The PDK used here is ASAP7 with modified .lib files: the timing, capacitance and power values were changed, while the .lef, .gds and wire RC files are unchanged. All results below are for the modified .lib, and differ from what the original PDK gives.

## src/rtl/pwm_cfg_sched.sv

```systemverilog
// rtl/pwm_cfg_sched.sv - shadow/active PWM configuration scheduler with frame-synced commit and watchdog failsafe
module pwm_cfg_sched #(
  parameter int              NCH           = 4,
  parameter logic [23:0]     WD_CYCLES     = 24'd10_000_000,
  parameter logic [15:0]     FAILSAFE_DUTY = 16'h0000,
  parameter logic [NCH-1:0]  FAILSAFE_EN   = '0
) (
  input  logic               clk,
  input  logic               resetn,
  input  logic               wr_en,
  input  logic [7:0]         addr,
  input  logic [7:0]         wdata,
  input  logic               sync_tick,
  output logic [NCH-1:0]     pwm_on,
  output logic [8*NCH-1:0]   pwm_duty_l,
  output logic [8*NCH-1:0]   pwm_duty_h,
  output logic [8*NCH-1:0]   pwm_freq_l,
  output logic [8*NCH-1:0]   pwm_freq_h,
  output logic               commit_pending,
  output logic               commit_done,
  output logic               failsafe
);

  typedef enum logic [1:0] {IDLE, PENDING, APPLY, FAILSAFE} stateE;

  stateE state, nextState;

  logic [8*NCH-1:0] shDutyL, shDutyH, shPerL, shPerH;
  logic [NCH-1:0]   shMask;
  logic [23:0]      wdCount;

  logic       chWr, maskWr, commitWr, wdExpire;
  logic [2:0] chSel;
  logic [1:0] regSel;
  logic       pendNext, doneNext, failNext;

  // Channel registers live in 0x00-0x1F; the loop below drops channels >= NCH.
  assign chSel    = addr[4:2];
  assign regSel   = addr[1:0];
  assign chWr     = wr_en && (addr[7:5] == 3'b000);
  assign maskWr   = wr_en && (addr == 8'h20);
  assign commitWr = wr_en && (addr == 8'h21);

  // The watchdog only runs while the host is expected to be committing.
  assign wdExpire = (WD_CYCLES != 24'd0) && ((state == IDLE) || (state == PENDING)) &&
                    (wdCount == WD_CYCLES - 24'd1);

  // State register
  always_ff @(posedge clk) begin
    if (!resetn) state <= IDLE;
    else         state <= nextState;
  end

  // Next-state logic; watchdog expiry beats both commit and sync_tick
  always_comb begin
    nextState = state;
    case (state)
      IDLE:     if (wdExpire) nextState = FAILSAFE;
                else if (commitWr) nextState = PENDING;
      PENDING:  if (wdExpire) nextState = FAILSAFE;
                else if (sync_tick) nextState = APPLY;
      APPLY:    nextState = IDLE;
      FAILSAFE: if (commitWr) nextState = PENDING;
      default:  nextState = IDLE;
    endcase
  end

  // Output decode, computed one cycle early so the status flags leave the block registered
  always_comb begin
    pendNext = (nextState == PENDING) || (nextState == APPLY);
    doneNext = (state == APPLY);
    failNext = failsafe;
    if (state == APPLY)               failNext = 1'b0;
    else if (nextState == FAILSAFE)   failNext = 1'b1;
  end

  // Registered status flags; failsafe stays up through PENDING until an APPLY lands
  always_ff @(posedge clk) begin
    if (!resetn) begin
      commit_pending <= 1'b0;
      commit_done    <= 1'b0;
      failsafe       <= 1'b0;
    end else begin
      commit_pending <= pendNext;
      commit_done    <= doneNext;
      failsafe       <= failNext;
    end
  end

  // Watchdog counter; zeroed on expiry so recovery from FAILSAFE gets a full window
  always_ff @(posedge clk) begin
    if (!resetn)                                  wdCount <= 24'd0;
    else if ((state == APPLY) || wdExpire)        wdCount <= 24'd0;
    else if ((state == IDLE) || (state == PENDING)) wdCount <= wdCount + 24'd1;
  end

  // Shadow registers accept host writes in every state; latest write wins
  always_ff @(posedge clk) begin
    if (!resetn) begin
      shDutyL <= '0;
      shDutyH <= '0;
      shPerL  <= '0;
      shPerH  <= '0;
      shMask  <= '0;
    end else begin
      for (int c = 0; c < NCH; c++) begin
        if (chWr && (chSel == 3'(c))) begin
          case (regSel)
            2'd0:    shDutyL[8*c +: 8] <= wdata;
            2'd1:    shDutyH[8*c +: 8] <= wdata;
            2'd2:    shPerL[8*c +: 8]  <= wdata;
            default: shPerH[8*c +: 8]  <= wdata;
          endcase
        end
      end
      if (maskWr) shMask <= wdata[NCH-1:0];
    end
  end

  // Active registers: bulk copy in APPLY (pre-write shadow values), failsafe override on expiry
  always_ff @(posedge clk) begin
    if (!resetn) begin
      pwm_duty_l <= '0;
      pwm_duty_h <= '0;
      pwm_freq_l <= '0;
      pwm_freq_h <= '0;
      pwm_on     <= '0;
    end else if (state == APPLY) begin
      pwm_duty_l <= shDutyL;
      pwm_duty_h <= shDutyH;
      pwm_freq_l <= shPerL;
      pwm_freq_h <= shPerH;
      pwm_on     <= shMask;
    end else if ((nextState == FAILSAFE) && (state != FAILSAFE)) begin
      pwm_duty_l <= {NCH{FAILSAFE_DUTY[7:0]}};
      pwm_duty_h <= {NCH{FAILSAFE_DUTY[15:8]}};
      pwm_on     <= FAILSAFE_EN;
    end
  end

endmodule
```

## config.mk

```make
export PLATFORM = asap7
export DESIGN_NAME = pwm_cfg_sched
export DESIGN_NICKNAME = d
export VERILOG_FILES = /design/src/rtl/pwm_cfg_sched.sv
export SDC_FILE = /design/constraint.sdc
export NUM_CORES = 1
export LEC_CHECK = 0
export ABC_CLOCK_PERIOD_IN_PS = 160
export BC_NLDM_LIB_FILES = /design/modified/asap7sc7p5t_AO_RVT_FF_nldm_211120.lib /design/modified/asap7sc7p5t_INVBUF_RVT_FF_nldm_220122.lib /design/modified/asap7sc7p5t_OA_RVT_FF_nldm_211120.lib /design/modified/asap7sc7p5t_SIMPLE_RVT_FF_nldm_211120.lib /design/modified/asap7sc7p5t_SEQ_RVT_FF_nldm_220123.lib
export BUFFER_PORTS_ARGS = -buffer_cell BUFx4_ASAP7_75t_R
export CAP_MARGIN = 25
export CORE_AREA = 1.2 1.2 24.7 24.9
export CORNER = BC
export DETAILED_ROUTE_END_ITERATION = 8
export DIE_AREA = 0 0 25.9 26.1
export HOLD_SLACK_MARGIN = 15.0
export PLACE_DENSITY_LB_ADDON = 0.08
export SLEW_MARGIN = 30
export SYNTH_ARGS = -nofsm -noshare
export SYNTH_HDL_FRONTEND = slang
export SYNTH_SLANG_ARGS = --single-unit
```

## constraint.sdc

```tcl
# times in ps, capacitances in fF
create_clock -name clk -period 160 [get_ports clk]
set_input_delay 32 -clock clk [delete_from_list [all_inputs] [get_ports clk]]
set_output_delay 32 -clock clk [all_outputs]
set_load 1 [all_outputs]
```

## asap7_excerpts/config.mk

```make
# Some lines of asap7/config.mk
# A value set with ?= is a default, which the design's own settings replace.
export DONT_USE_CELLS          = *x1p*_ASAP7* *xp*_ASAP7*
export DONT_USE_CELLS          += SDF* ICG*
export IO_PLACER_H             ?= M4
export IO_PLACER_V             ?= M5
export PLACE_DENSITY ?= 0.60
export MIN_ROUTING_LAYER       ?= M2
export MIN_CLK_ROUTING_LAYER   ?= M4
export MAX_ROUTING_LAYER       ?= M7
```

## asap7_excerpts/tech.lef

```lef
# Some lines of asap7/lef/asap7_tech_1x_201209.lef
LAYER M2
  TYPE ROUTING ;
  DIRECTION HORIZONTAL ;
  WIDTH 0.018 ;
  PITCH 0.045 0.036 ;
END M2
LAYER M3
  TYPE ROUTING ;
  DIRECTION VERTICAL ;
  PITCH 0.036 ;
  WIDTH 0.018 ;
END M3
LAYER M4
  TYPE ROUTING ;
  DIRECTION HORIZONTAL ;
  PITCH 0.048 ;
  WIDTH 0.024 ;
END M4
LAYER M5
  TYPE ROUTING ;
  DIRECTION VERTICAL ;
  PITCH 0.048 ;
  WIDTH 0.024 ;
END M5
LAYER M6
  TYPE ROUTING ;
  DIRECTION HORIZONTAL ;
  PITCH 0.064 ;
  WIDTH 0.032 ;
END M6
LAYER M7
  TYPE ROUTING ;
  DIRECTION VERTICAL ;
  PITCH 0.064 ;
  WIDTH 0.032 ;
  TYPE ROUTING ;
  DIRECTION VERTICAL ;
END M7
# Some lines of asap7/lef/asap7sc7p5t_28_R_1x_220121a.lef
SITE asap7sc7p5t
  CLASS CORE ;
  SIZE 0.054 BY 0.270 ;
END asap7sc7p5t
```

## asap7_excerpts/setRC.tcl

```tcl
# Some lines of asap7/setRC.tcl
# kohm/um and fF/um, for estimates until the routed wires are extracted.
set_layer_rc -layer M2 -resistance 4.62311E-02 -capacitance 1.84542E-01
set_layer_rc -layer M3 -resistance 3.63251E-02 -capacitance 1.53955E-01
set_layer_rc -layer M4 -resistance 2.03083E-02 -capacitance 1.89434E-01
set_layer_rc -layer M5 -resistance 1.93005E-02 -capacitance 1.71593E-01
set_layer_rc -layer M6 -resistance 1.18619E-02 -capacitance 1.76146E-01
set_layer_rc -layer M7 -resistance 1.25311E-02 -capacitance 1.47030E-01
set_wire_rc -signal -resistance 3.23151E-02 -capacitance 1.73323E-01
set_wire_rc -clock -resistance 5.13971E-02 -capacitance 1.44549E-01
```

## asap7_excerpts/modified/cells.lib

```liberty
/* Modified .lib (not the original ASAP7 values) */
/* An excerpt, not the whole library; the values are the modified ones that the flow read. Cells:
   for some kinds of gate, the type with the most total area after synthesis. Some cells of the
   worst setup path after layout are included. Some of that path's arcs have their delay table, with
   only the index points near the path's slews and loads. The other tables are samples, cut to their
   first index points. Units and nominal conditions, the same in each file, are given once. Other
   cells, attributes and tables are omitted. */
/* /design/modified/asap7sc7p5t_AO_RVT_FF_nldm_211120.lib (modified) */
library (asap7sc7p5t_AO_RVT_FF_nldm_211120) {
  delay_model : table_lookup;
  capacitive_load_unit (1,ff);
  leakage_power_unit : "1pW";
  time_unit : "1ps";
  voltage_unit : "1V";
  input_threshold_pct_fall : 50;
  input_threshold_pct_rise : 50;
  nom_voltage : 0.77;
  output_threshold_pct_fall : 50;
  output_threshold_pct_rise : 50;
  slew_lower_threshold_pct_fall : 10;
  slew_lower_threshold_pct_rise : 10;
  slew_upper_threshold_pct_fall : 90;
  slew_upper_threshold_pct_rise : 90;
  lu_table_template (delay_template_7x7_x1) {
    variable_1 : input_net_transition;
    variable_2 : total_output_net_capacitance;
  }
  cell (AOI21x1_ASAP7_75t_R) {
    area : 0.11664;
    leakage_power () {
      value : 45.2439;
    }
    pin (Y) {
      direction : output;
      function : "(!A1 * !B) + (!A2 * !B)";
      max_capacitance : 23.04;
      timing () {
        related_pin : "A1";
        timing_sense : negative_unate;
        timing_type : combinational;
        cell_rise (delay_template_7x7_x1) {
          index_1 ("5, 10");
          index_2 ("0.36, 0.72");
          values ( \
            "5.49069, 6.44402", \
            "6.35568, 7.41549" \
          );
        }
      }
    }
    pin (A1) {
      direction : input;
      capacitance : 0.805863;
    }
    pin (A2) {
      direction : input;
      capacitance : 0.70835;
    }
    pin (B) {
      direction : input;
      capacitance : 0.807053;
    }
  }
}
/* /design/modified/asap7sc7p5t_INVBUF_RVT_FF_nldm_220122.lib (modified) */
library (asap7sc7p5t_INVBUF_RVT_FF_nldm_211120) {
  lu_table_template (delay_template_7x7_x1) {
    variable_1 : input_net_transition;
    variable_2 : total_output_net_capacitance;
  }
  cell (BUFx2_ASAP7_75t_R) {
    area : 0.0729;
    leakage_power () {
      value : 54.7965;
    }
    pin (Y) {
      direction : output;
      function : "A";
      max_capacitance : 92.16;
    }
    pin (A) {
      direction : input;
      capacitance : 0.502027;
    }
  }
  cell (BUFx3_ASAP7_75t_R) {
    area : 0.08748;
    pin (Y) {
      direction : output;
      function : "A";
      max_capacitance : 92.16;
      timing () {
        related_pin : "A";
        timing_sense : positive_unate;
        timing_type : combinational;
        cell_fall (delay_template_7x7_x1) {
          index_1 ("10, 20");
          index_2 ("2.88, 5.76");
          values ( \
            "12.0126, 14.1261", \
            "14.4154, 16.5329" \
          );
        }
      }
    }
    pin (A) {
      direction : input;
      capacitance : 0.603356;
    }
  }
  cell (INVx1_ASAP7_75t_R) {
    area : 0.04374;
    leakage_power () {
      value : 25.4406;
    }
    pin (Y) {
      direction : output;
      function : "!A";
      max_capacitance : 46.08;
      timing () {
        related_pin : "A";
        timing_sense : negative_unate;
        timing_type : combinational;
        cell_rise (delay_template_7x7_x1) {
          index_1 ("5, 10");
          index_2 ("0.72, 1.44");
          values ( \
            "3.75808, 5.18704", \
            "4.82754, 6.40386" \
          );
        }
      }
    }
    pin (A) {
      direction : input;
      capacitance : 0.478601;
    }
  }
}
/* /design/modified/asap7sc7p5t_OA_RVT_FF_nldm_211120.lib (modified) */
library (asap7sc7p5t_OA_RVT_FF_nldm_211120) {
  lu_table_template (delay_template_7x7_x1) {
    variable_1 : input_net_transition;
    variable_2 : total_output_net_capacitance;
  }
  power_lut_template (power_template_7x7_x1) {
    variable_1 : input_transition_time;
    variable_2 : total_output_net_capacitance;
  }
  cell (OA21x2_ASAP7_75t_R) {
    area : 0.10206;
    pin (Y) {
      direction : output;
      function : "(A1 * B) + (A2 * B)";
      max_capacitance : 92.16;
      timing () {
        related_pin : "A2";
        timing_sense : positive_unate;
        timing_type : combinational;
        cell_fall (delay_template_7x7_x1) {
          index_1 ("5, 10");
          index_2 ("2.88, 5.76, 11.52, 23.04");
          values ( \
            "14.7256, 17.8595, 23.3626, 33.7166", \
            "15.7486, 18.8798, 24.3854, 34.7531" \
          );
        }
      }
    }
    pin (A1) {
      direction : input;
      capacitance : 0.43285;
    }
    pin (A2) {
      direction : input;
      capacitance : 0.453943;
    }
    pin (B) {
      direction : input;
      capacitance : 0.445425;
    }
  }
  cell (OAI22x1_ASAP7_75t_R) {
    area : 0.1458;
    leakage_power () {
      value : 86.4562;
    }
    pin (Y) {
      direction : output;
      function : "(!A1 * !A2) + (!B1 * !B2)";
      max_capacitance : 46.08;
      internal_power () {
        related_pin : "B2";
        when : "(!A1 * A2 * !B1)";
        rise_power (power_template_7x7_x1) {
          index_1 ("5, 10, 20");
          index_2 ("0.72, 1.44");
          values ( \
            "0.509133, 0.510484", \
            "0.500409, 0.500826", \
            "0.498834, 0.499846" \
          );
        }
      }
    }
    pin (A1) {
      direction : input;
      capacitance : 0.838348;
    }
    pin (A2) {
      direction : input;
      capacitance : 0.934633;
    }
    pin (B1) {
      direction : input;
      capacitance : 0.773073;
    }
    pin (B2) {
      direction : input;
      capacitance : 0.874482;
    }
  }
}
/* /design/modified/asap7sc7p5t_SIMPLE_RVT_FF_nldm_211120.lib (modified) */
library (asap7sc7p5t_SIMPLE_RVT_FF_nldm_250407) {
  lu_table_template (delay_template_7x7) {
    variable_1 : input_net_transition;
    variable_2 : total_output_net_capacitance;
  }
  power_lut_template (power_template_7x7) {
    variable_1 : input_transition_time;
    variable_2 : total_output_net_capacitance;
  }
  cell (AND2x2_ASAP7_75t_R) {
    area : 0.08748;
    pin (Y) {
      direction : output;
      function : "(A * B)";
      max_capacitance : 92.16;
      timing () {
        related_pin : "A";
        timing_sense : positive_unate;
        timing_type : combinational;
        cell_fall (delay_template_7x7) {
          index_1 ("10, 20");
          index_2 ("1.44, 2.88");
          values ( \
            "11.5429, 13.1223", \
            "13.871, 15.4512" \
          );
        }
      }
    }
    pin (A) {
      direction : input;
      capacitance : 0.412835;
    }
    pin (B) {
      direction : input;
      capacitance : 0.421218;
    }
  }
  cell (AND3x1_ASAP7_75t_R) {
    area : 0.08748;
    cell_leakage_power : 49.0065;
    leakage_power () {
      value : 49.0065;
    }
    pin (Y) {
      direction : output;
      function : "(A * B * C)";
      max_capacitance : 46.08;
    }
    pin (A) {
      direction : input;
      capacitance : 0.476925;
    }
    pin (B) {
      direction : input;
      capacitance : 0.447086;
    }
    pin (C) {
      direction : input;
      capacitance : 0.471154;
    }
  }
  cell (NAND2x1_ASAP7_75t_R) {
    area : 0.08748;
    cell_leakage_power : 73.0228;
    leakage_power () {
      value : 73.0228;
    }
    pin (Y) {
      direction : output;
      function : "(!A) + (!B)";
      max_capacitance : 46.08;
      timing () {
        related_pin : "A";
        timing_sense : negative_unate;
        timing_type : combinational;
        cell_rise (delay_template_7x7) {
          index_1 ("5, 10, 20");
          index_2 ("0.72, 1.44");
          values ( \
            "6.1264, 7.70819", \
            "7.42124, 9.01248", \
            "9.7125, 11.6058" \
          );
        }
      }
      internal_power () {
        related_pin : "B";
        rise_power (power_template_7x7) {
          index_1 ("5, 10");
          index_2 ("0.72, 1.44, 2.88");
          values ( \
            "0.292661, 0.319973, 0.344963", \
            "0.266924, 0.29062, 0.318182" \
          );
        }
      }
    }
    pin (A) {
      direction : input;
      capacitance : 1.07898;
    }
    pin (B) {
      direction : input;
      capacitance : 1.08055;
    }
  }
  cell (NOR2x1_ASAP7_75t_R) {
    area : 0.08748;
    cell_leakage_power : 42.2031;
    leakage_power () {
      value : 42.2031;
    }
    pin (Y) {
      direction : output;
      function : "(!A * !B)";
      max_capacitance : 46.08;
      timing () {
        related_pin : "A";
        timing_sense : negative_unate;
        timing_type : combinational;
        cell_rise (delay_template_7x7) {
          index_1 ("5, 10");
          index_2 ("0.72, 1.44, 2.88");
          values ( \
            "4.1873, 5.35312, 7.6333", \
            "4.93943, 6.14246, 8.43404" \
          );
        }
      }
    }
    pin (A) {
      direction : input;
      capacitance : 0.871552;
    }
    pin (B) {
      direction : input;
      capacitance : 0.883352;
    }
  }
  cell (OR3x1_ASAP7_75t_R) {
    area : 0.08748;
    cell_leakage_power : 43.684;
    leakage_power () {
      value : 43.684;
    }
    pin (Y) {
      direction : output;
      function : "(A) + (B) + (C)";
      max_capacitance : 46.08;
    }
    pin (A) {
      direction : input;
      capacitance : 0.522956;
    }
    pin (B) {
      direction : input;
      capacitance : 0.49055;
    }
    pin (C) {
      direction : input;
      capacitance : 0.517014;
    }
  }
  cell (OR4x1_ASAP7_75t_R) {
    area : 0.10206;
    pin (Y) {
      direction : output;
      function : "(A) + (B) + (C) + (D)";
      max_capacitance : 46.08;
      timing () {
        related_pin : "B";
        timing_sense : positive_unate;
        timing_type : combinational;
        cell_fall (delay_template_7x7) {
          index_1 ("5, 10");
          index_2 ("0.72, 1.44, 2.88");
          values ( \
            "15.6668, 17.5696, 20.6728", \
            "16.2926, 18.1905, 21.2931" \
          );
        }
      }
    }
    pin (A) {
      direction : input;
      capacitance : 0.525544;
    }
    pin (B) {
      direction : input;
      capacitance : 0.490916;
    }
    pin (C) {
      direction : input;
      capacitance : 0.489867;
    }
    pin (D) {
      direction : input;
      capacitance : 0.504354;
    }
  }
  cell (XOR2x2_ASAP7_75t_R) {
    area : 0.16038;
    cell_leakage_power : 91.4776;
    leakage_power () {
      value : 91.4776;
    }
    pin (Y) {
      direction : output;
      function : "(A * !B) + (!A * B)";
      max_capacitance : 92.16;
      timing () {
        related_pin : "A";
        timing_sense : non_unate;
        timing_type : combinational;
        cell_rise (delay_template_7x7) {
          index_1 ("5, 10, 20");
          index_2 ("1.44, 2.88");
          values ( \
            "18.3073, 20.3562", \
            "19.4702, 21.5224", \
            "21.4927, 23.5466" \
          );
        }
      }
    }
    pin (A) {
      direction : input;
      capacitance : 0.716995;
    }
    pin (B) {
      direction : input;
      capacitance : 0.778853;
    }
  }
}
/* /design/modified/asap7sc7p5t_SEQ_RVT_FF_nldm_220123.lib (modified) */
library (asap7sc7p5t_SEQ_RVT_FF_nldm_220123) {
  lu_table_template (delay_template_7x7) {
    variable_1 : input_net_transition;
    variable_2 : total_output_net_capacitance;
  }
  power_lut_template (passive_power_template_7x1) {
    variable_1 : input_transition_time;
  }
  cell (DFFHQNx1_ASAP7_75t_R) {
    area : 0.2916;
    leakage_power () {
      value : 91.9258;
    }
    pin (QN) {
      direction : output;
      function : "IQN";
      max_capacitance : 46.08;
      timing () {
        related_pin : "CLK";
        timing_sense : non_unate;
        timing_type : rising_edge;
        cell_fall (delay_template_7x7) {
          index_1 ("5, 10");
          index_2 ("0.72, 1.44, 2.88");
          values ( \
            "28.9989, 32.2101, 37.409", \
            "30.3714, 33.5854, 38.7855" \
          );
        }
      }
    }
    pin (CLK) {
      direction : input;
      capacitance : 0.354967;
      internal_power () {
        when : "(!D * !QN)";
        fall_power (passive_power_template_7x1) {
          index_1 ("5, 10");
          values ( \
            "0.58395, 0.579237" \
          );
        }
      }
    }
    pin (D) {
      direction : input;
      capacitance : 0.422518;
    }
    ff (IQN,IQNN) {
      clocked_on : "CLK";
      next_state : "!D";
    }
  }
}
```

The following results are with the modified .lib, not the original.
-- After elaboration in Yosys (flattened, before gate mapping)
Cells that the tools add are included.
- flip-flop bits (word level): 293
- latch bits: 0
- bits in writable memories: 0
- bits in read-only memories: 0
- input bits: 20
- output and inout port bits: 135
- word-level logic and storage cells: 91
- memories: 0
- $add $sub $neg: 1
- multipliers: 0
- divide/modulo/power cells: 0
- $lt $le $gt $ge: 0
- eq/ne operators: 15
- shift operators: 0
- muxes and demuxes: 10
- bitwise gates (word level): 2
- reductions and logical operators: 36
- operators by type and width (operator ; number):
    $mux W32 ; 3
    $reduce_and A2 Y1 ; 16
    $add A24 B1 Y24 const B ; 1
    $eq A24 B24 Y1 const B ; 1
    $eq A8 B6 Y1 const B ; 2
    $eq A2 B2 Y1 const B ; 5
    $logic_and A1 B1 Y1 ; 9
    $mux W2 ; 4
    $mux W4 ; 2
    $pmux W2 S4 ; 1
    $eq A2 B1 Y1 const B ; 3
    $eq A3 B2 Y1 const B ; 2
    $logic_not A3 Y1 ; 2
    $logic_not A2 Y1 ; 2
    $reduce_or A2 Y1 ; 2
    $eq A3 B1 Y1 const B ; 1
    $logic_or A1 B1 Y1 ; 3
    $reduce_or A3 Y1 ; 1
    $ne A2 B2 Y1 const B ; 1
    $not A1 Y1 ; 2
    $reduce_bool A2 Y1 ; 1

-- Logic depth before layout (Yosys ltp)
- depth in word-level cells: 9
- mapped depth: 9
- mapped depth without buffers: 5

-- Worst setup path after synthesis
OpenSTA, ideal clock, no wires.
- path kind: in2reg
- start point: input port addr[6]
- end point: register shDutyL[5]
- library setup time: 13.2 ps
- data arrival time: 141.5 ps
- required time: 146.8 ps
- setup slack: 5.2 ps
- stages on the path: 9
- buffers on the path: 4
- path through: OR2x2 OR5x1 BUFx3 OR4x1 BUFx6f BUFx6f NAND2x1 OA211x2 BUFx3
- cells in the longest elaborated chain, start to end: 4
- ends and longest elaborated chain (what ; line ; source):
    start: declaration ; 11 ; input logic [7:0] addr,
    $logic_not A3 Y1 ; 40 ; assign chWr = wr_en && (addr[7:5] == 3'b000);
    $logic_and A1 B1 Y1 ; 40 ;
    $logic_and A1 B1 Y1 ; 107 ; if (chWr && (chSel == 3'(c))) begin
    $reduce_and A2 Y1 (no source line) ; - ;
    end signal: indexed assignment ; 109 ; 2'd0: shDutyL[8*c +: 8] <= wdata;
    end: declaration ; 28 ; logic [8*NCH-1:0] shDutyL, shDutyH, shPerL, shPerH;
No other way between the ends.
A chain may end at the register's enable or synchronous reset.

-- Final worst setup path
- start point: register wdCount[10]
- end point: register wdCount[20]
- cells in the longest elaborated chain, start to end: 4
- elaborated cells on any way between the ends: 5
- those cells by class: add/sub: 1; eq/ne: 1; reduce/logical: 3
- ends and longest elaborated chain (what ; line ; source):
    start: declaration ; 30 ; logic [23:0] wdCount;
    start signal: assignment ; 94 ; else if ((state == IDLE) || (state == PENDING)) wdCount <= wdCount + 24'd1;
    branches (longest 4 deep; another with $add A24 B1 Y24) ; - ;
Several ways; the timed one is not identified.

-- The excerpt's cells in the synthesized netlist
- instances and area (library cell ; number ; area of all instances (µm²)):
    DFFHQNx1 ; 293 ; 85.439
    OAI22x1 ; 132 ; 19.246
    NAND2x1 ; 156 ; 13.647
    BUFx2 ; 180 ; 13.122
    INVx1 ; 147 ; 6.430
    OR3x1 ; 22 ; 1.925
    BUFx3 ; 21 ; 1.837
    AND3x1 ; 18 ; 1.575
    XOR2x2 ; 8 ; 1.283
    OR4x1 ; 12 ; 1.225
    AND2x2 ; 10 ; 0.875
    NOR2x1 ; 5 ; 0.437
    OA21x2 ; 4 ; 0.408
    AOI21x1 ; 1 ; 0.117
    types not in the excerpt (11) ; 176 ; 20.791
    all cells ; 1185 ; 168.355

-- Worst setup path after layout, arc by arc
With extracted wires. A load is pins plus wire; the timer also models wire resistance, so a delay can differ from the table's value at that load.
- path kind: reg2reg
- clock arrival at the launching flip-flop: 46.5 ps
- arc by arc (library cell ; pins ; edge in and out ; wire delay to the input (ps) ; input slew (ps) ; fanout ; output load (fF) ; arc delay (ps) ; output arrival (ps)):
    DFFHQNx1 ; CLK to QN ; rise to fall ; 0.0 ; 8.3 ; 2 ; 1.97 ; 34.9 ; 81.4
    OR4x1 ; D to Y ; fall to fall ; 0.2 ; 18.6 ; 2 ; 1.49 ; 20.1 ; 101.8
    OR5x1 ; E to Y ; fall to fall ; 0.2 ; 9.4 ; 1 ; 0.52 ; 20.7 ; 122.7
    OR4x1 ; B to Y ; fall to fall ; 0.0 ; 6.7 ; 2 ; 1.86 ; 18.6 ; 141.3
    BUFx3 ; A to Y ; fall to fall ; 0.2 ; 10.7 ; 7 ; 4.96 ; 13.5 ; 155.1
    OA21x2 ; A2 to Y ; fall to fall ; 0.3 ; 9.5 ; 10 ; 7.18 ; 19.1 ; 174.5
    AND2x2 ; A to Y ; fall to fall ; 2.1 ; 19.4 ; 1 ; 0.45 ; 12.6 ; 189.2
- data arrival time: 189.2 ps
- required time: 200.7 ps
- setup slack: 11.5 ps

The following results are with the modified .lib, not the original.
==> metrics list <==
* Result of the run: complete, no violations
- CTS built an H-tree with a depth of 1.
- The min-delay analysis places its worst path in the category primary input to register.
- Final layout net count: roughly 1.2k
- Setup violations remaining at the end of the flow were counted as 0.
* Clock tree from TritonCTS: built
* Die width: roughly 26 µm
- Clock root buffer: BUFx8_ASAP7_75t_R
- Kind of critical path: register to register
* CP endpoint kind: register
* Relative slew slack: around 70%
- The tool flagged a number of max-cap violations equal to 0.
- The HPWL after detailed placement is 2366 µm.
- The largest single stage delay on the critical path is 35 ps.
- The worst setup path is launched from a register.
- After global routing the overflow that remains totals 0.
* Highest clock rate: approximately 6.7 GHz
- The first global-routing pass estimated between 5000 and 6000 µm of wire.
- The clock reaches the later pin of the worst-skew pair after 49 ps.
- #FFs+latches synth: between 200 and 300
- Switching Power: 0.0008706 W
* Hold path endpoint: shDutyL[19]
- The worst register-to-register path has a setup slack of 12 ps.
- In the final layout, the share of cells above drive strength 1 is 33.77%.
- Crit path arrival time: 189 ps
* DRC violations left: 0
* Layout area overhead: 10.59%
* Part of the power in the clock network: 43.0%
- The cell area that synthesis handed to floorplanning was approximately 170 µm².
- The internal power of the cells totals around 0.0033 W.
- Global routing consumed, over all layers together, 6.495% of the routing resources.
* Startpoint of the most critical register-to-register path: wdCount[10]
- Biggest area contributors in the synthesized netlist: DFFHQNx1_ASAP7_75t_R 51%, OAI22x1_ASAP7_75t_R 11%, OA211x2_ASAP7_75t_R 9.3%, NAND2x1_ASAP7_75t_R 8.1%, BUFx2_ASAP7_75t_R 7.8%
- After synthesis, the netlist uses 25 different library cells.
- For this design the top-level I/O count stands at ~160.
- Clock buffer count from CTS: 17
- Number of vias per cell after detailed routing: 7.119
- Number of buffers added on ports: 154
- Clock-pin slew was measured on the worst setup and hold paths at 10 ps.
- Setup repair after global routing missed its margin: false
- The die covers just under 700 µm².
- The number of antenna diodes in the final layout is 0.
* Filler instances: ~2.5k
* Core footprint: around 550 µm²
* Maximum root-to-sink buffer count: 3
- Maximum vdd drop: 7818 µV
- Per-cell routed wire length: between 2 and 3 µm
* Area share of the largest cell type after synthesis: approximately half
- Routability-driven placement finished with a final weighted congestion of 0.5257.
- The worst hold path was traced through 3 stages.
- The number of global-route vias before repair came to 8937.
- Switching portion of total power: 20.97%
* DRT antenna net count: 0
- Max Clock Skew: 4.297 ps
* Comb power frac: 3.3%
- Required time reported for the critical path endpoint: 201 ps
- The slowest stage of the critical path belongs to the cell DFFHQNx1_ASAP7_75t_R.
- For this run, the number of Yosys warnings is 1.
- The worst register-to-register path ends at wdCount[20].
* Most frequent standard cell in the layout excluding fill and tap cells: DFFHQNx1_ASAP7_75t_R
- In this run, post-CTS repair resized a total of 0 instances.
- Most used cell along the critical path: OR4x1_ASAP7_75t_R
- Cell taking the most area after synthesis: DFFHQNx1_ASAP7_75t_R
- In the synthesized netlist, the number of instances is around 1.2k.
* Max Transition Viols Final: 0
* Site row count: just under 90
- Entering global routing, the biggest net connects 100 pins.
- Along the worst path, the maximum fanout reaches 10.
* Average size of a mapped cell: 0.1421 µm²
- In the layout the commonest cells are 293 x DFFHQNx1_ASAP7_75t_R, 156 x NAND2x1_ASAP7_75t_R, 154 x BUFx4_ASAP7_75t_R.
- The smallest clock period supported by the final layout is computed as 148.5 ps.
- For the final routed database, the setup TNS stands at 0 ps.
- Pwr dens: 22300 mW/mm²
- Once the floorplan was initialized, standard cells occupied a little under a third of the core.
- The floorplan step set the die height to around 26 µm.
* Post-synthesis net count: 1205
* Length of the first detailed-routing pass in iterations: 3
* Transition time at the pin with the least slew margin: approximately 96 ps
- Final worst-path cycle share: a little over 90%
- Fraction of the yosys area taken by sequential cells: 50.75%
* Leak: roughly 79 nW
- The worst path meets setup with 11.54 ps of slack.
- Wires add up to 3740 µm.
- Ordered cell list for the critical path: OR4x1 -> OR5x1 -> OR4x1 -> BUFx3 -> OA21x2 -> AND2x2
- Clock tree synthesis found a total of a little under 300 sinks.
- Sequential share of power: 53.8%
* Number of violations reported at the end of detailed-routing iteration 0: 240
- Measured in cells, the most critical reg-to-reg path has a length of 6.
- Count of endpoints failing hold in the final timing report: 0
- Launch point of the worst hold path: wdata[3]
- Placement-stage worst setup slack: 1.442 ps
- Summing over every cut layer, the via total after detailed routing is 9881.
==> power by group through the flow <==
stage	Sequential [W]	Combinational [W]	Clock, W
floorplan	0.00229	0.0000828	0
global placement	0.00229	0.000134	0
detailed placement	0.00229	0.000133	0
CTS	0.00224	0.000140	0.00183
global route	0.00223	0.000147	0.00190
finish	0.00223	0.000137	0.00178
==> final cells by class <==
class / instances / area [µm²] / area share (%)
Multi-Input combinational cell: 530 / 59.62 / 32.02
Clock inverter: 2 / 0.1604 / 0.08614
Inverter: 147 / 6.430 / 3.453
Timing Repair Buffer: 216 / 22.88 / 12.29
Tap cell: 174 / 5.074 / 2.725
Clock buffer: 26 / 6.590 / 3.540
Sequential cell: 293 / 85.44 / 45.89
==> metrics by stage <==
step	std cells	total power, W	hold WS [ps]	utilization (%)	area, µm²
global route	1388	0.004276	16.56	33.82	186.2
finish	1388	0.004152	19.27	33.82	186.2
global placement	1345	0.002425	28.24	32.38	178.2
CTS	1386	0.004204	15.52	33.78	185.9
detailed placement	1345	0.002425	28.11	32.38	178.2
floorplan	1185	0.002375	27.33	-	168.4
==> Yosys cell counts <==
master,instances
OR3x1_ASAP7_75t_R,22
XOR2x2_ASAP7_75t_R,8
OR4x1_ASAP7_75t_R,12
AND3x1_ASAP7_75t_R,18
AND2x2_ASAP7_75t_R,10
DFFHQNx1_ASAP7_75t_R,293
NOR3x1_ASAP7_75t_R,2
BUFx2_ASAP7_75t_R,180
BUFx6f_ASAP7_75t_R,10
AOI21x1_ASAP7_75t_R,1
INVx1_ASAP7_75t_R,147
OA21x2_ASAP7_75t_R,4
OA31x2_ASAP7_75t_R,1
AND4x1_ASAP7_75t_R,1
OA211x2_ASAP7_75t_R,134
OR2x2_ASAP7_75t_R,6
BUFx3_ASAP7_75t_R,21
AND5x1_ASAP7_75t_R,2
AO21x1_ASAP7_75t_R,1
OAI22x1_ASAP7_75t_R,132
OR5x1_ASAP7_75t_R,7
NAND2x1_ASAP7_75t_R,156
OAI21x1_ASAP7_75t_R,7
NOR2x1_ASAP7_75t_R,5
BUFx4f_ASAP7_75t_R,5
==> critical path, delay by kind of cell, from the launching register on <==
family | cells | cell delay, ps
buf+inv | 1 | 14
simple gates | 4 | 72
flops | 1 | 35
compound gates | 1 | 19
==> flip-flops by register name, summed over array words and instances, names as in the netlist <==
signal and flops:
shMask 4, pwm_duty_l 32, commit_pending 1, pwm_duty_h 32
pwm_on 4, failsafe 1, shDutyL 32, shPerH 32
wdCount 24, commit_done 1, state 2, shPerL 32
shDutyH 32, pwm_freq_h 32, pwm_freq_l 32
==> cells by family (layout without fill, tap and decap cells) <==
group / after synthesis / after routing / share of synthesized area (%)
AOI/OAI and AO/OA: 280 / 281 / 21.69
and+or+nand+nor: 241 / 241 / 12.88
xor gates and xnor gates: 8 / 8 / 0.7621
buffers and inverters: 363 / 391 / 13.92
DFF: 293 / 293 / 50.75
==> timing repair <==
| action | CTS | global route |
|---|---|---|
| hold buffers | 13 | 0 |
| setup buffers | 0 | 1 |
| setup endpoints to repair | 0 | 3 |
| endpoints found under the hold margin | 76 | 0 |
==> per-layer routing <==
| layer | global-route usage (%) | wire length, µm | vias up |
|---|---|---|---|
| M2 | 16.75 | 1763 | 5558 |
| M6 | 0 | 0 | 0 |
| M3 | 11.98 | 1674 | 345 |
| M7 | 0 | 0 | - |
| M5 | 1.557 | 114 | 0 |
| M4 | 1.493 | 187 | 94 |
| M1 | - | - | 3884 |
==> worst max-delay path by stage <==
stage | start | end | slack [ps] | cells past startpoint
6_report | wdCount[10] | wdCount[20] | 12 | 6
5_1_grt | wdCount[10] | wdCount[20] | 8 | 6
4_1_cts | wdCount[10] | wdCount[20] | 5 | 6
3_5_place_dp | addr[6] | shPerH[11] | 1 | 8
3_3_place_gp | addr[6] | shPerH[12] | 2 | 8
2_1_floorplan | addr[6] | shDutyL[5] | 5 | 9
(Power assumes the default switching activity.)
